==> src/rtl/bus_interconnect_n.sv <==
// bus_interconnect_n
// Routes one upstream master bus to NUM_SLAVES downstream slave buses by
// address region. One transaction is outstanding at a time; the request is
// latched in IDLE and replayed to the selected slave while in FWD. The block
// answers decode/protection errors itself, times out a silent slave, and keeps
// a saturating count of error responses.
//
// Ports
//   clk, rst_n                 clock, synchronous active-low reset
//   master_valid/ready         upstream handshake (ready is a 1-cycle pulse)
//   master_wr_en/addr/wdata    upstream request
//   master_rdata/resp          upstream response (registered)
//   s_valid[i]/s_ready[i]      per-slave handshake
//   s_wr_en/s_addr/s_wdata     latched request fanned out to every slave
//   s_rdata[i]/s_resp[i]       per-slave response
//   busy                       state != IDLE
//   timeout_evt                one-cycle pulse in the ERR cycle of a timeout
//   err_count                  saturating count of RESP_ERROR responses
module bus_interconnect_n #(
    parameter int                    NUM_SLAVES     = 2,
    parameter int                    ADDR_W         = 8,
    parameter int                    DATA_W         = 8,
    parameter int                    REGION_SIZE    = 'h40,
    parameter logic [NUM_SLAVES-1:0] RO_MASK        = '0,
    parameter int                    TIMEOUT_CYCLES = 16
) (
    input  logic                                 clk,
    input  logic                                 rst_n,
    input  logic                                 master_valid,
    output logic                                 master_ready,
    input  logic                                 master_wr_en,
    input  logic [ADDR_W-1:0]                    master_addr,
    input  logic [DATA_W-1:0]                    master_wdata,
    output logic [DATA_W-1:0]                    master_rdata,
    output logic [1:0]                           master_resp,
    output logic [NUM_SLAVES-1:0]                s_valid,
    input  logic [NUM_SLAVES-1:0]                s_ready,
    output logic [NUM_SLAVES-1:0]                s_wr_en,
    output logic [NUM_SLAVES-1:0][ADDR_W-1:0]    s_addr,
    output logic [NUM_SLAVES-1:0][DATA_W-1:0]    s_wdata,
    input  logic [NUM_SLAVES-1:0][DATA_W-1:0]    s_rdata,
    input  logic [NUM_SLAVES-1:0][1:0]           s_resp,
    output logic                                 busy,
    output logic                                 timeout_evt,
    output logic [15:0]                          err_count
);

    localparam logic [1:0] RESP_OKAY  = 2'b00;
    localparam logic [1:0] RESP_ERROR = 2'b10;

    localparam int IDX_W        = (NUM_SLAVES > 1) ? $clog2(NUM_SLAVES) : 1;
    localparam int TCNT_W       = (TIMEOUT_CYCLES > 1) ? $clog2(TIMEOUT_CYCLES) : 1;
    localparam int REGION_SHIFT = $clog2(REGION_SIZE);

    typedef enum logic [1:0] {
        ST_IDLE = 2'd0,
        ST_FWD  = 2'd1,
        ST_ERR  = 2'd2,
        ST_RSP  = 2'd3
    } state_t;

    state_t              state_q, state_d;
    logic [ADDR_W-1:0]   addr_q, addr_d;
    logic [DATA_W-1:0]   wdata_q, wdata_d;
    logic                wr_en_q, wr_en_d;
    logic [IDX_W-1:0]    idx_q, idx_d;
    logic [TCNT_W-1:0]   tcnt_q, tcnt_d;
    logic [DATA_W-1:0]   rdata_q, rdata_d;
    logic [1:0]          resp_q, resp_d;
    logic                timeout_evt_q, timeout_evt_d;
    logic [15:0]         err_count_q, err_count_d;

    // Region decode of the live request (only used in IDLE).
    logic [ADDR_W-1:0]   idx_full;
    logic [IDX_W-1:0]    idx_sel;
    logic                decode_err;
    logic                prot_err;

    always_comb begin
        idx_full   = master_addr >> REGION_SHIFT;
        idx_sel    = idx_full[IDX_W-1:0];
        decode_err = (idx_full >= ADDR_W'(NUM_SLAVES));
        // Protection is only meaningful once the index is known to be in range.
        prot_err   = !decode_err && master_wr_en && RO_MASK[idx_sel];
    end

    always_comb begin
        state_d       = state_q;
        addr_d        = addr_q;
        wdata_d       = wdata_q;
        wr_en_d       = wr_en_q;
        idx_d         = idx_q;
        tcnt_d        = tcnt_q;
        rdata_d       = rdata_q;
        resp_d        = resp_q;
        timeout_evt_d = 1'b0;
        err_count_d   = err_count_q;

        unique case (state_q)
            ST_IDLE: begin
                if (master_valid) begin
                    addr_d  = master_addr;
                    wdata_d = master_wdata;
                    wr_en_d = master_wr_en;
                    idx_d   = idx_sel;
                    tcnt_d  = '0;
                    state_d = (decode_err || prot_err) ? ST_ERR : ST_FWD;
                end
            end
            ST_FWD: begin
                // Ready wins over the timeout, so a slave answering in the
                // final allowed cycle still gets its response through.
                if (s_ready[idx_q]) begin
                    rdata_d = s_rdata[idx_q];
                    resp_d  = s_resp[idx_q];
                    state_d = ST_RSP;
                end else if (tcnt_q == TCNT_W'(TIMEOUT_CYCLES - 1)) begin
                    timeout_evt_d = 1'b1;
                    state_d       = ST_ERR;
                end else begin
                    tcnt_d = tcnt_q + 1'b1;
                end
            end
            ST_ERR: begin
                rdata_d = '0;
                resp_d  = RESP_ERROR;
                state_d = ST_RSP;
            end
            ST_RSP: begin
                if (resp_q == RESP_ERROR && err_count_q != 16'hFFFF) begin
                    err_count_d = err_count_q + 16'd1;
                end
                state_d = ST_IDLE;
            end
            default: state_d = ST_IDLE;
        endcase
    end

    always_ff @(posedge clk) begin
        if (!rst_n) begin
            state_q       <= ST_IDLE;
            addr_q        <= '0;
            wdata_q       <= '0;
            wr_en_q       <= 1'b0;
            idx_q         <= '0;
            tcnt_q        <= '0;
            rdata_q       <= '0;
            resp_q        <= RESP_OKAY;
            timeout_evt_q <= 1'b0;
            err_count_q   <= '0;
        end else begin
            state_q       <= state_d;
            addr_q        <= addr_d;
            wdata_q       <= wdata_d;
            wr_en_q       <= wr_en_d;
            idx_q         <= idx_d;
            tcnt_q        <= tcnt_d;
            rdata_q       <= rdata_d;
            resp_q        <= resp_d;
            timeout_evt_q <= timeout_evt_d;
            err_count_q   <= err_count_d;
        end
    end

    // All outputs are decoded from registers only; nothing combinational
    // passes from a slave input to the master or vice versa.
    generate
        for (genvar gi = 0; gi < NUM_SLAVES; gi++) begin : g_fanout
            assign s_valid[gi] = (state_q == ST_FWD) && (idx_q == IDX_W'(gi));
            assign s_wr_en[gi] = wr_en_q;
            assign s_addr[gi]  = addr_q;
            assign s_wdata[gi] = wdata_q;
        end
    endgenerate

    assign master_ready = (state_q == ST_RSP);
    assign master_rdata = rdata_q;
    assign master_resp  = resp_q;
    assign busy         = (state_q != ST_IDLE);
    assign timeout_evt  = timeout_evt_q;
    assign err_count    = err_count_q;

endmodule
==> config.mk <==
export PLATFORM = ihp-sg13g2
export DESIGN_NAME = bus_interconnect_n
export DESIGN_NICKNAME = d
export VERILOG_FILES = /design/src/rtl/bus_interconnect_n.sv
export SDC_FILE = /design/constraint.sdc
export NUM_CORES = 1
export LEC_CHECK = 0
export BUFFER_PORTS_ARGS = -buffer_cell sg13g2_buf_2
export CORE_MARGIN = 22
export CORE_UTILIZATION = 50
export DETAILED_ROUTE_END_ITERATION = 8
export MAX_ROUTING_LAYER = Metal4
export PLACE_DENSITY_LB_ADDON = 0.15
export SKIP_LAST_GASP = 1
export SLEW_MARGIN = 10
export SYNTH_ARGS = -nofsm -noshare
export SYNTH_HDL_FRONTEND = slang
export SYNTH_SLANG_ARGS = --single-unit
==> constraint.sdc <==
create_clock -name clk -period 1.55 [get_ports clk]
set_input_delay 0.2325 -clock clk [delete_from_list [all_inputs] [get_ports clk]]
set_output_delay 0.2325 -clock clk [all_outputs]
set_load 0.01 [all_outputs]
# == Word level (Yosys, flattened, before mapping) ==
# Index checks and enable logic that the tools add are counted.
# word_totals
regBits,51
in_bits,42
output_inout_bits,65
# classes
addsub,2
n_lt_le_gt_ge,3
n_eq_ne,11
mux,21
bitwise_logic,3
n_reduce_logical,17
# op_table
operator,n
$mux W8,3
$add A16 B1 Y16 const B,1
$ne A16 B16 Y1 const B,1
$pmux W8 S2,1
$mux W2,7
$mux W4,3
$ne A2 B2 Y1 const B,4
$pmux W2 S4,1
$pmux W4 S2,1
$reduce_and A2 Y1,4
$eq A2 B2 Y1 const B,3
$reduce_bool A2 Y1,3
$logic_and A1 B1 Y1,5
$add A4 B1 Y4 const B,1
$eq A4 B4 Y1 const B,1
$lt A1 B2 Y1 const B,2
$mux W1,4
$pmux W2 S2,1
$reduce_and A4 Y1,1
$ne A3 B3 Y1 const B,1
$not A1 Y1,3
$reduce_or A3 Y1,1
$eq A2 B1 Y1 const B,1
$ge A2 B2 Y1 const B,1
other kinds (3),3

# == Longest topological paths before layout ==
# Gate-level depths: netlist of run 1.
# depth
ltp_word,8
depth_mapped,7

# == Worst setup path after synthesis of run 1 ==
# OpenSTA, ideal clock, no wires.
# synth_path
path_kind,register to register
startpoint,register err_count_q[1] (netlist: err_count[1])
endpoint,register err_count_q[12] (netlist: err_count[12])
t_arrival_ns,1.258
required_ns,1.428
path_slack_ns,0.171
stages_incl_launch_ff,7
path_buffers,1
synth_period_minus_slack_ns,1.379
path_cell_list,dfrbpq_1 nand4_1 nor3_2 and4_1 buf_8 and4_1 mux2_1
# synth_between
elab_chain_cells,3
word_cells_on_any_way,4
cone_classes,add/sub: 1; eq/ne: 1; reduce/logical: 2
# synth_lines
element,line_no,text
start: declaration,71,"logic [15:0] err_count_q, err_count_d;"
start signal: assignment,161,err_count_q <= err_count_d;
branches (longest 3 deep; another with $add A16 B1 Y16),--,
# Several ways; the timed one is not identified.
# A chain may end at the register's enable or synchronous reset.

# == Final worst setup path of run 1 ==
# layout_path
startpoint,register state_q[0]
endpoint,output port s_valid[1]
# layout_between
elab_chain_cells,2
# layout_lines
element,line_no,text
start: declaration,62,"state_t state_q, state_d;"
start signal: assignment,152,state_q <= state_d;
$eq A2 B1 Y1,169,assign s_valid[gi] = (state_q == ST_FWD) && (idx_q == IDX_W'(gi));
$logic_and A1 B1 Y1,169,
end: declaration,36,"output logic [NUM_SLAVES-1:0] s_valid,"
# No other way between the ends.

==> impl_metrics.env, run 1 <==
export IMPL_status="finished, final reports clean"
export IMPL_drv_fanout=0
export IMPL_cts_setup_buffers=0
export IMPL_layout_nets=470
export IMPL_p_int_w=0.00224
export IMPL_clk_pin_slew_ps=50
export IMPL_power_density_nw_per_um2=452
export IMPL_grt_metal3_usage_pct=9.88
export IMPL_seq_area_frac_synth_pct=51.8
export IMPL_synth_xor_xnor_area_share_pct=2.45
export IMPL_fin_crit_sh_pct=85.7
export IMPL_postCtsResizedCells=0
export IMPL_muxShareOfSynthArea_pct=10.7
export IMPL_ant_nets=0
export IMPL_power_switching_w=0.000508
export IMPL_critPathRequiredTime_ps=1320
export IMPL_use_metal2_pct=17.9
export IMPL_nWellTaps=0
export IMPL_slew_violations=0
export IMPL_final_setup_tns_ps=0
export IMPL_clkPwrFrac_pct=18.7
export IMPL_max_freq_mhz=753
export IMPL_grt_overflow=0
export IMPL_drt_iter0_drc=113
export IMPL_postSynthCellCount=278
export IMPL_syn_to_final_growth_pct=28.5
export IMPL_antenna_diode_count=0
export IMPL_synth_seq_cells=50
export IMPL_ys_types=27
export IMPL_setup_ws_ps=222
export IMPL_register_area_um2=2450
export IMPL_grt_usage_pct=9.38
export IMPL_start_util_pct=51.6
export IMPL_seqPwrFrac_pct=67.6
export IMPL_tightest_slew_ps=363
export IMPL_synth_comb_area_leader="simple AND/OR/NAND/NOR gates"
export IMPL_syn_cell_area_um2=4730
export IMPL_gp_congestion=0.673
export IMPL_worstSetupPathType="reg2out"
export IMPL_cts_buffers=9
export IMPL_antenna_found_initial=0
export IMPL_holdBufCountCts=0
export IMPL_leakagePower_nw=216
export IMPL_via_per_inst=5.04
export IMPL_hold_viol=0
export IMPL_die_w_um=141
export IMPL_end_kind="primary output"
export IMPL_finalCriticalPeriod_ps=1330
export IMPL_dp_hpwl_um=8270
export IMPL_core_um2=9160
export IMPL_numClockSinks=50
export IMPL_clock_tree_root_cell="buf_4"
export IMPL_vias=2179
export IMPL_p_comb_share_pct=13.7
export IMPL_die_h_um=141
export IMPL_drive_gt1_share_pct=27.1
export IMPL_first_pass_iters=4
export IMPL_drt_total_wl_um=9880
export IMPL_start_kind="register"
export IMPL_syn_mean_instance_area_um2=17.0
export IMPL_cp_max_fo=6
export IMPL_grt_max_degree=9
export IMPL_power_total_w=0.00275
export IMPL_min_path_type="in2reg"
export IMPL_synthSimpleGateAreaFrac_pct=20.6
export IMPL_fill_cells=504
export IMPL_dp_worst_setup_slack_ps=240
export IMPL_setup_viol=0
export IMPL_cts_path_max_buffers=2
export IMPL_drv_cap=0
export IMPL_switching_share_pct=18.5
export IMPL_grt_first_pass_wirelength_um=15000
export IMPL_drc=0
export IMPL_grt_busiest_layer="Metal2"
export IMPL_post_dp_cell_area_um2=5910
export IMPL_placementRows=25
export IMPL_grt_use_metal4_pct=0.189
export IMPL_slew_headroom_pct=85.5
export IMPL_port_buffers=106
export IMPL_grt_pass1_vias=2278
export IMPL_hold_ws_ps=198
export IMPL_fin_area_um2=6080
export IMPL_critPathArrivalTime_ps=1100
export IMPL_die_area_um2=20000
export IMPL_ys_warn_count=1
export IMPL_wire_per_inst_um=22.9
export IMPL_skew_ps=5.30
export IMPL_peakVddDrop_mv=6.98
export IMPL_multi_input_area_um2=1930
export IMPL_cts_tree="done"
export IMPL_clock_latency_ps=220
export IMPL_synth_compound_area_share_pct=7.06
export IMPL_io_pins=107
export IMPL_htree_levels=3
export IMPL_rsz0062_at_grt="false"
## cell usage after synthesis
cell	n	area [um^2]
nor3_2	1	16.3
a21o_1	1	12.7
and2_1	20	181
mux2_1	28	508
and4_1	6	87.1
buf_8	1	23.6
inv_1	14	76.2
or3_2	1	14.5
a22oi_1	1	10.8
nand2b_1	4	36.3
dfrbpq_1	50	2450
xor2_1	4	58.1
buf_1	33	240
nor3_1	5	45.4
nand3_1	19	172
nor4_1	4	43.5
o21ai_1	11	99.8
nor2_1	23	167
a21oi_1	20	181
a221oi_1	2	29.0
nor2b_1	4	36.3
xnor2_1	4	58.1
nand2_1	13	94.3
and3_1	1	12.7
or2_1	4	36.3
nand4_1	3	32.7
tiehi	1	7.26
## state kept, by name (all words and copies together) (netlist names)
signal / count
addr_q: 8
wdata_q: 8
state_q: 2
master_rdata: 8
tcnt_q: 4
timeout_evt: 1
wr_en_q: 1
master_resp: 2
err_count: 16
## cell families (layout without fill, tap and decap cells)
family / Yosys count / count (layout)
AND/OR/NAND/NOR: 108 / 108
multiplexers: 28 / 28
XOR/XNOR: 8 / 8
other: 1 / 50
AO/OA/AOI/OAI: 35 / 35
flip-flops: 50 / 50
buffers and inverters: 48 / 153
## power by group through the flow
stage	logic, W	registers [W]	clock network [W]
after floorplan	0.000232	0.00188	0
after global placement	0.000377	0.00188	0
after detailed placement	0.000382	0.00188	0
after CTS	0.000384	0.00186	0.000537
after global routing	0.000418	0.00186	0.000585
final	0.000377	0.00186	0.000514
## layer usage
metal | share of wire (%) | wire length (um)
Metal3 | 42 | 4130
Metal5 | 0 | 0
Metal4 | 1.7 | 171
Metal2 | 56 | 5570
## through the flow
stage	utilization [%]	std cells
floorplan	-	327
global placement	64.6	417
detailed placement	64.6	417
CTS	66.3	432
global route	66.3	432
finish	66.3	432
## cells in the final DEF, fill, tap and decap left out, drive strengths merged, types with 6 or more instances in the layout
cell / instances
o21ai: 11
buf: 133
nor3: 6
nor2: 23
and4: 6
nand3: 19
dfrbpq: 50
inv: 20
nand2: 13
tiehi: 50
and2: 20
mux2: 28
a21oi: 20
## critical path, cell delays in order, from the launching register on
cell and delay (ps):
dfrbpq_1 230, nor2b_1 240, buf_1 200, and2_1 120, buf_2 80
## worst paths after layout
path,from,endpoint,slack (ps),depth (start not counted)
min reg2reg,master_rdata[1],master_rdata[1],310,2
max,state_q[0],s_valid[1],220,4
min,rst_n,master_resp[0],200,3
max reg2reg,state_q[0],err_count[12],220,5
## layout make-up
class,count,area share [%]
Sequential cell,50,40.3
Multi-Input combinational cell,179,31.8
Timing Repair Buffer,124,18.0
Tie cell,50,5.97
Clock buffer,9,2.15
Inverter,14,1.25
Clock inverter,6,0.537
(Power assumes the default switching activity.)
==> run 2: changes to the inputs <==
CAP_MARGIN = 5   (was default)
CORE_UTILIZATION = 51   (was 50)
==> run 2 against run 1 <==
Net effect: worst setup slack got worse by 14 ps; core utilization increased by 0.68 points; sequential cell count unchanged; design area about the same; fmax decreased by 1.0%; critical path depth increased by 1; highest routed layer unchanged; sequential share of layout area about the same; sequential power about the same; clock skew about the same; first-iteration DRC count increased by 19%; total power increased by 0.43%; via count increased by 1.0%.
==> impl_metrics.env, run 2 (same netlist as run 1, synthesis figures left out) <==
export IMPL_power_density_nw_per_um2=454
export IMPL_start_util_pct=52.1
export IMPL_slowest_stage="nand4_1"
export IMPL_hold_end="state_q[1]"
export IMPL_crit_path_max_incr_delay_ps=370
export IMPL_layout_common_cells="107 x buf_2, 50 x dfrbpq_1, 50 x tiehi, 28 x mux2_1, 23 x nor2_1"
export IMPL_grt_pass1_vias=2354
export IMPL_final_setup_tns_ps=0
export IMPL_layout_nets=470
export IMPL_port_buffers=106
export IMPL_power_switching_w=0.000517
export IMPL_finalCriticalPeriod_ps=1340
export IMPL_min_path_type="in2reg"
export IMPL_cts_buffers=9
export IMPL_drt_total_wl_um=9970
export IMPL_skew_ps=5.22
export IMPL_via_per_inst=5.09
export IMPL_htree_levels=3
export IMPL_gp_congestion=0.670
export IMPL_fin_crit_sh_pct=86.6
export IMPL_die_area_um2=19700
export IMPL_status="finished, final reports clean"
export IMPL_die_h_um=140
export IMPL_hold_viol=0
export IMPL_clock_tree_root_cell="buf_4"
export IMPL_hold_depth=3
export IMPL_p_int_w=0.00224
export IMPL_io_pins=107
export IMPL_vias=2201
export IMPL_grt_usage_pct=9.78
export IMPL_final_util_pct=67.0
export IMPL_first_pass_iters=4
export IMPL_power_total_w=0.00276
export IMPL_drive_gt1_share_pct=27.3
export IMPL_largest_register_ffs=16
export IMPL_max_freq_mhz=745
export IMPL_setup_viol=0
export IMPL_ant_nets=0
export IMPL_holdBufCountCts=0
export IMPL_slew_violations=0
export IMPL_dp_hpwl_um=8200
export IMPL_placementRows=25
export IMPL_clk_pin_slew_ps=50
export IMPL_tightest_slew_ps=381
export IMPL_wire_per_inst_um=23.1
export IMPL_critPathArrivalTime_ps=1460
export IMPL_grt_max_degree=9
export IMPL_crit_chain="and4_1 > nand4_1 > o21ai_1 > xor2_1 > nor2_1"
export IMPL_drc=0
export IMPL_grt_overflow=0
export IMPL_final_common_cell="buf_2"
export IMPL_syn_to_final_growth_pct=28.5
export IMPL_end_kind="register"
export IMPL_rsz0062_at_grt="false"
export IMPL_worstSetupPathType="reg2reg"
export IMPL_reg2reg_to="err_count[3]"
export IMPL_seqPwrFrac_pct=67.3
export IMPL_cts_setup_buffers=0
export IMPL_min_from="master_addr[7]"
export IMPL_critPathRequiredTime_ps=1670
export IMPL_cp_max_fo=7
export IMPL_antenna_diode_count=0
export IMPL_r2r_start="err_count[5]"
export IMPL_peakVddDrop_mv=4.27
export IMPL_slew_headroom_pct=84.8
export IMPL_nWellTaps=0
export IMPL_drv_fanout=0
export IMPL_p_comb_share_pct=13.9
export IMPL_postCtsResizedCells=0
export IMPL_core_um2=9070
export IMPL_die_w_um=140
export IMPL_grt_first_pass_wirelength_um=15300
export IMPL_numClockSinks=50
export IMPL_drt_iter0_drc=134
export IMPL_drv_cap=0
export IMPL_antenna_found_initial=0
export IMPL_cts_tree="done"
export IMPL_clkPwrFrac_pct=18.8
export IMPL_ff2ff_path_depth=5
export IMPL_clock_latency_ps=230
export IMPL_cts_path_max_buffers=2
export IMPL_leakagePower_nw=213
export IMPL_rrSetupSlack_ps=210
export IMPL_start_kind="register"
export IMPL_switching_share_pct=18.8
[run 2: stage by stage]
step | worst slack (ps) | instances | hold slack (ps) | area, um^2
after floorplan | 171 | 327 | 283 | 5090
after global placement | 274 | 417 | 287 | 5920
after detailed placement | 238 | 417 | 291 | 5920
after CTS | 218 | 432 | 199 | 6080
after global routing | 39.2 | 432 | 193 | 6080
final | 208 | 432 | 205 | 6080
[run 2: layout make-up]
cell class                 instances  area, um^2
clock buffer                       9         131
inverter                          14        76.2
tie                               50         363
timing repair buffer             124        1090
sequential                        50        2450
fill                             477        2990
clock inverter                     6        32.7
multi-input combinational        179        1930
[run 2: metal layers]
metal / track usage [%] / up-vias / routed length (um)
Metal2: 18.7 / 949 / 5680
Metal1: - / 1218 / -
Metal3: 10.5 / 34 / 4130
Metal5: - / - / 0
Metal4: 0 / 0 / 159
[run 2: worst max-delay path, delay by kind of cell (launching register included)]
family / cells / cell delay [ps]
AND/OR/NAND/NOR: 3 / 650
flip-flops: 1 / 230
AO/OA/AOI/OAI: 1 / 200
XOR/XNOR: 1 / 140
[run 2: power groups by stage]
stage / combinational [W] / sequential (W) / clock [W]
6_report: 0.000384 / 0.00186 / 0.000519
4_1_cts: 0.000388 / 0.00185 / 0.000540
2_1_floorplan: 0.000232 / 0.00188 / 0
5_1_grt: 0.000423 / 0.00186 / 0.000584
3_3_place_gp: 0.000381 / 0.00188 / 0
3_5_place_dp: 0.000386 / 0.00188 / 0
[run 2: worst max path at each step]
| stage | slack (ps) | start | cells past startpoint | endpoint |
|---|---|---|---|---|
| finish | 210 | err_count[5] | 5 | err_count[3] |
| global route | 40 | err_count[5] | 5 | err_count[1] |
| CTS | 220 | state_q[1] | 5 | err_count[12] |
| detailed placement | 240 | state_q[1] | 5 | err_count[12] |
| global placement | 270 | err_count[6] | 5 | err_count[3] |
| floorplan | 170 | err_count[1] | 6 | err_count[12] |
==> run 3: changes to the inputs <==
==> constraint.sdc (replaced) <==
create_clock -name clk -period 1.55 [get_ports clk]
set_input_delay 0.155 -clock clk [delete_from_list [all_inputs] [get_ports clk]]
set_output_delay 0.155 -clock clk [all_outputs]
set_load 0.01 [all_outputs]
==> run 3 against run 2 <==
Net effect: worst setup slack worse by 80 ps; wire length increased by 0.25%; via count down 1.3%; critical endpoint is now err_count[2].
==> impl_metrics.env, run 3 (same netlist as run 1, synthesis figures left out) <==
export IMPL_setup_ws_ps=129
export IMPL_clock_latency_ps=230
export IMPL_drv_fanout=0
export IMPL_ff2ff_path_depth=5
export IMPL_clk_pin_slew_ps=50
export IMPL_critPathArrivalTime_ps=1530
export IMPL_die_h_um=140
export IMPL_critPathRequiredTime_ps=1660
export IMPL_grt_max_degree=9
export IMPL_start_util_pct=52.1
export IMPL_numClockSinks=50
export IMPL_antenna_diode_count=0
export IMPL_gp_congestion=0.671
export IMPL_ant_nets=0
export IMPL_cp_startpoint="err_count[5]"
export IMPL_holdBufCountCts=0
export IMPL_grt_usage_pct=9.74
export IMPL_setup_worst_path_end="err_count[2]"
export IMPL_rrSetupSlack_ps=130
export IMPL_rsz0062_at_grt="false"
export IMPL_setup_viol=0
export IMPL_cts_path_max_buffers=2
export IMPL_vias=2172
export IMPL_final_setup_tns_ps=0
export IMPL_die_w_um=140
export IMPL_io_pins=107
export IMPL_nWellTaps=0
export IMPL_finalCriticalPeriod_ps=1420
export IMPL_peakVddDrop_mv=5.62
export IMPL_cp_max_fo=7
export IMPL_layout_nets=470
export IMPL_first_pass_iters=4
export IMPL_fill_cells=478
export IMPL_tightest_slew_ps=413
export IMPL_reg2reg_to="err_count[2]"
export IMPL_drt_total_wl_um=9990
export IMPL_slew_violations=0
export IMPL_end_kind="register"
export IMPL_drt_iter0_drc=124
export IMPL_start_kind="register"
export IMPL_drv_cap=0
export IMPL_skew_ps=6.41
export IMPL_htree_levels=3
export IMPL_wire_per_inst_um=23.1
export IMPL_min_path_type="in2reg"
export IMPL_dp_worst_setup_slack_ps=161
export IMPL_syn_to_final_growth_pct=28.5
export IMPL_drive_gt1_share_pct=27.3
export IMPL_grt_pass1_vias=2401
export IMPL_r2r_start="err_count[5]"
export IMPL_dp_hpwl_um=8300
export IMPL_drc=0
export IMPL_cts_setup_buffers=0
export IMPL_postCtsResizedCells=0
export IMPL_power_density_nw_per_um2=453
export IMPL_hold_viol=0
export IMPL_slew_headroom_pct=83.5
export IMPL_leakagePower_nw=214
export IMPL_fin_crit_sh_pct=91.7
export IMPL_grt_first_pass_wirelength_um=15500
export IMPL_core_um2=9070
export IMPL_largest_register_ffs=16
export IMPL_status="finished, final reports clean"
export IMPL_cts_tree="done"
export IMPL_via_per_inst=5.03
export IMPL_clock_tree_root_cell="buf_4"
export IMPL_layout_common_cells="107 x buf_2, 50 x dfrbpq_1, 50 x tiehi, 28 x mux2_1, 23 x nor2_1"
export IMPL_placementRows=25
export IMPL_cts_buffers=9
export IMPL_final_common_cell="buf_2"
export IMPL_grt_overflow=0
export IMPL_port_buffers=106
export IMPL_antenna_found_initial=0
export IMPL_worstSetupPathType="reg2reg"
export IMPL_max_freq_mhz=704
export IMPL_die_area_um2=19700
==> run 3: cell counts in the layout (fill, tap and decap cells not counted) <==
Identical to the previous run, type by type.
==> run 3: how the worst min path moves through the flow <==
| stage | depth (start not counted) | startpoint | to | slack, ps |
|---|---|---|---|---|
| 2_1_floorplan | 2 | master_addr[7] | state_q[1] | 280 |
| 3_3_place_gp | 2 | master_rdata[0] | master_rdata[0] | 290 |
| 3_5_place_dp | 2 | master_rdata[2] | master_rdata[2] | 290 |
| 4_1_cts | 3 | rst_n | err_count[15] | 120 |
| 5_1_grt | 3 | rst_n | err_count[15] | 130 |
| 6_report | 3 | rst_n | err_count[15] | 130 |
==> run 3: per-stage QoR <==
step | cell area (um^2) | instances | total power, W | utilization (%) | hold slack [ps]
after CTS | 6080 | 432 | 0.00277 | 67.0 | 121
final | 6080 | 432 | 0.00275 | 67.0 | 128
after detailed placement | 5920 | 417 | 0.00227 | 65.2 | 293
after global placement | 5920 | 417 | 0.00226 | 65.2 | 286
after global routing | 6080 | 432 | 0.00286 | 67.0 | 127
after floorplan | 5090 | 327 | 0.00211 | - | 280
==> run 3: metal layers <==
metal   routed length, um  vias up  track usage, %  part of all wire, %
Metal5                  0        -               -                    0
Metal4                 55        0               0                 0.55
Metal3               4260       15            10.6                   43
Metal1                  -     1214               -                    -
Metal2               5680      943            18.3                   57
==> run 3: worst max-delay path, stage by stage, from the launching register on <==
cell and delay (ps):
dfrbpq_1 230, and4_1 250, nand4_1 390, o21ai_1 240, xnor2_1 140, nor2_1 50
==> run 3: area by class of cell <==
class | instances | area (um^2) | area share, %
Inverter | 14 | 76.2 | 1.25
Sequential cell | 50 | 2450 | 40.3
Multi-Input combinational cell | 179 | 1930 | 31.8
Clock inverter | 6 | 32.7 | 0.537
Clock buffer | 9 | 131 | 2.15
Tie cell | 50 | 363 | 5.97
Timing Repair Buffer | 124 | 1090 | 18.0
==> run 3: where the power goes <==
part           switching (W)  total (W)  internal, W
Sequential         0.0000319    0.00186      0.00182
Combinational       0.000190   0.000382     0.000191
Clock               0.000289   0.000515     0.000226
Total               0.000511    0.00275      0.00224
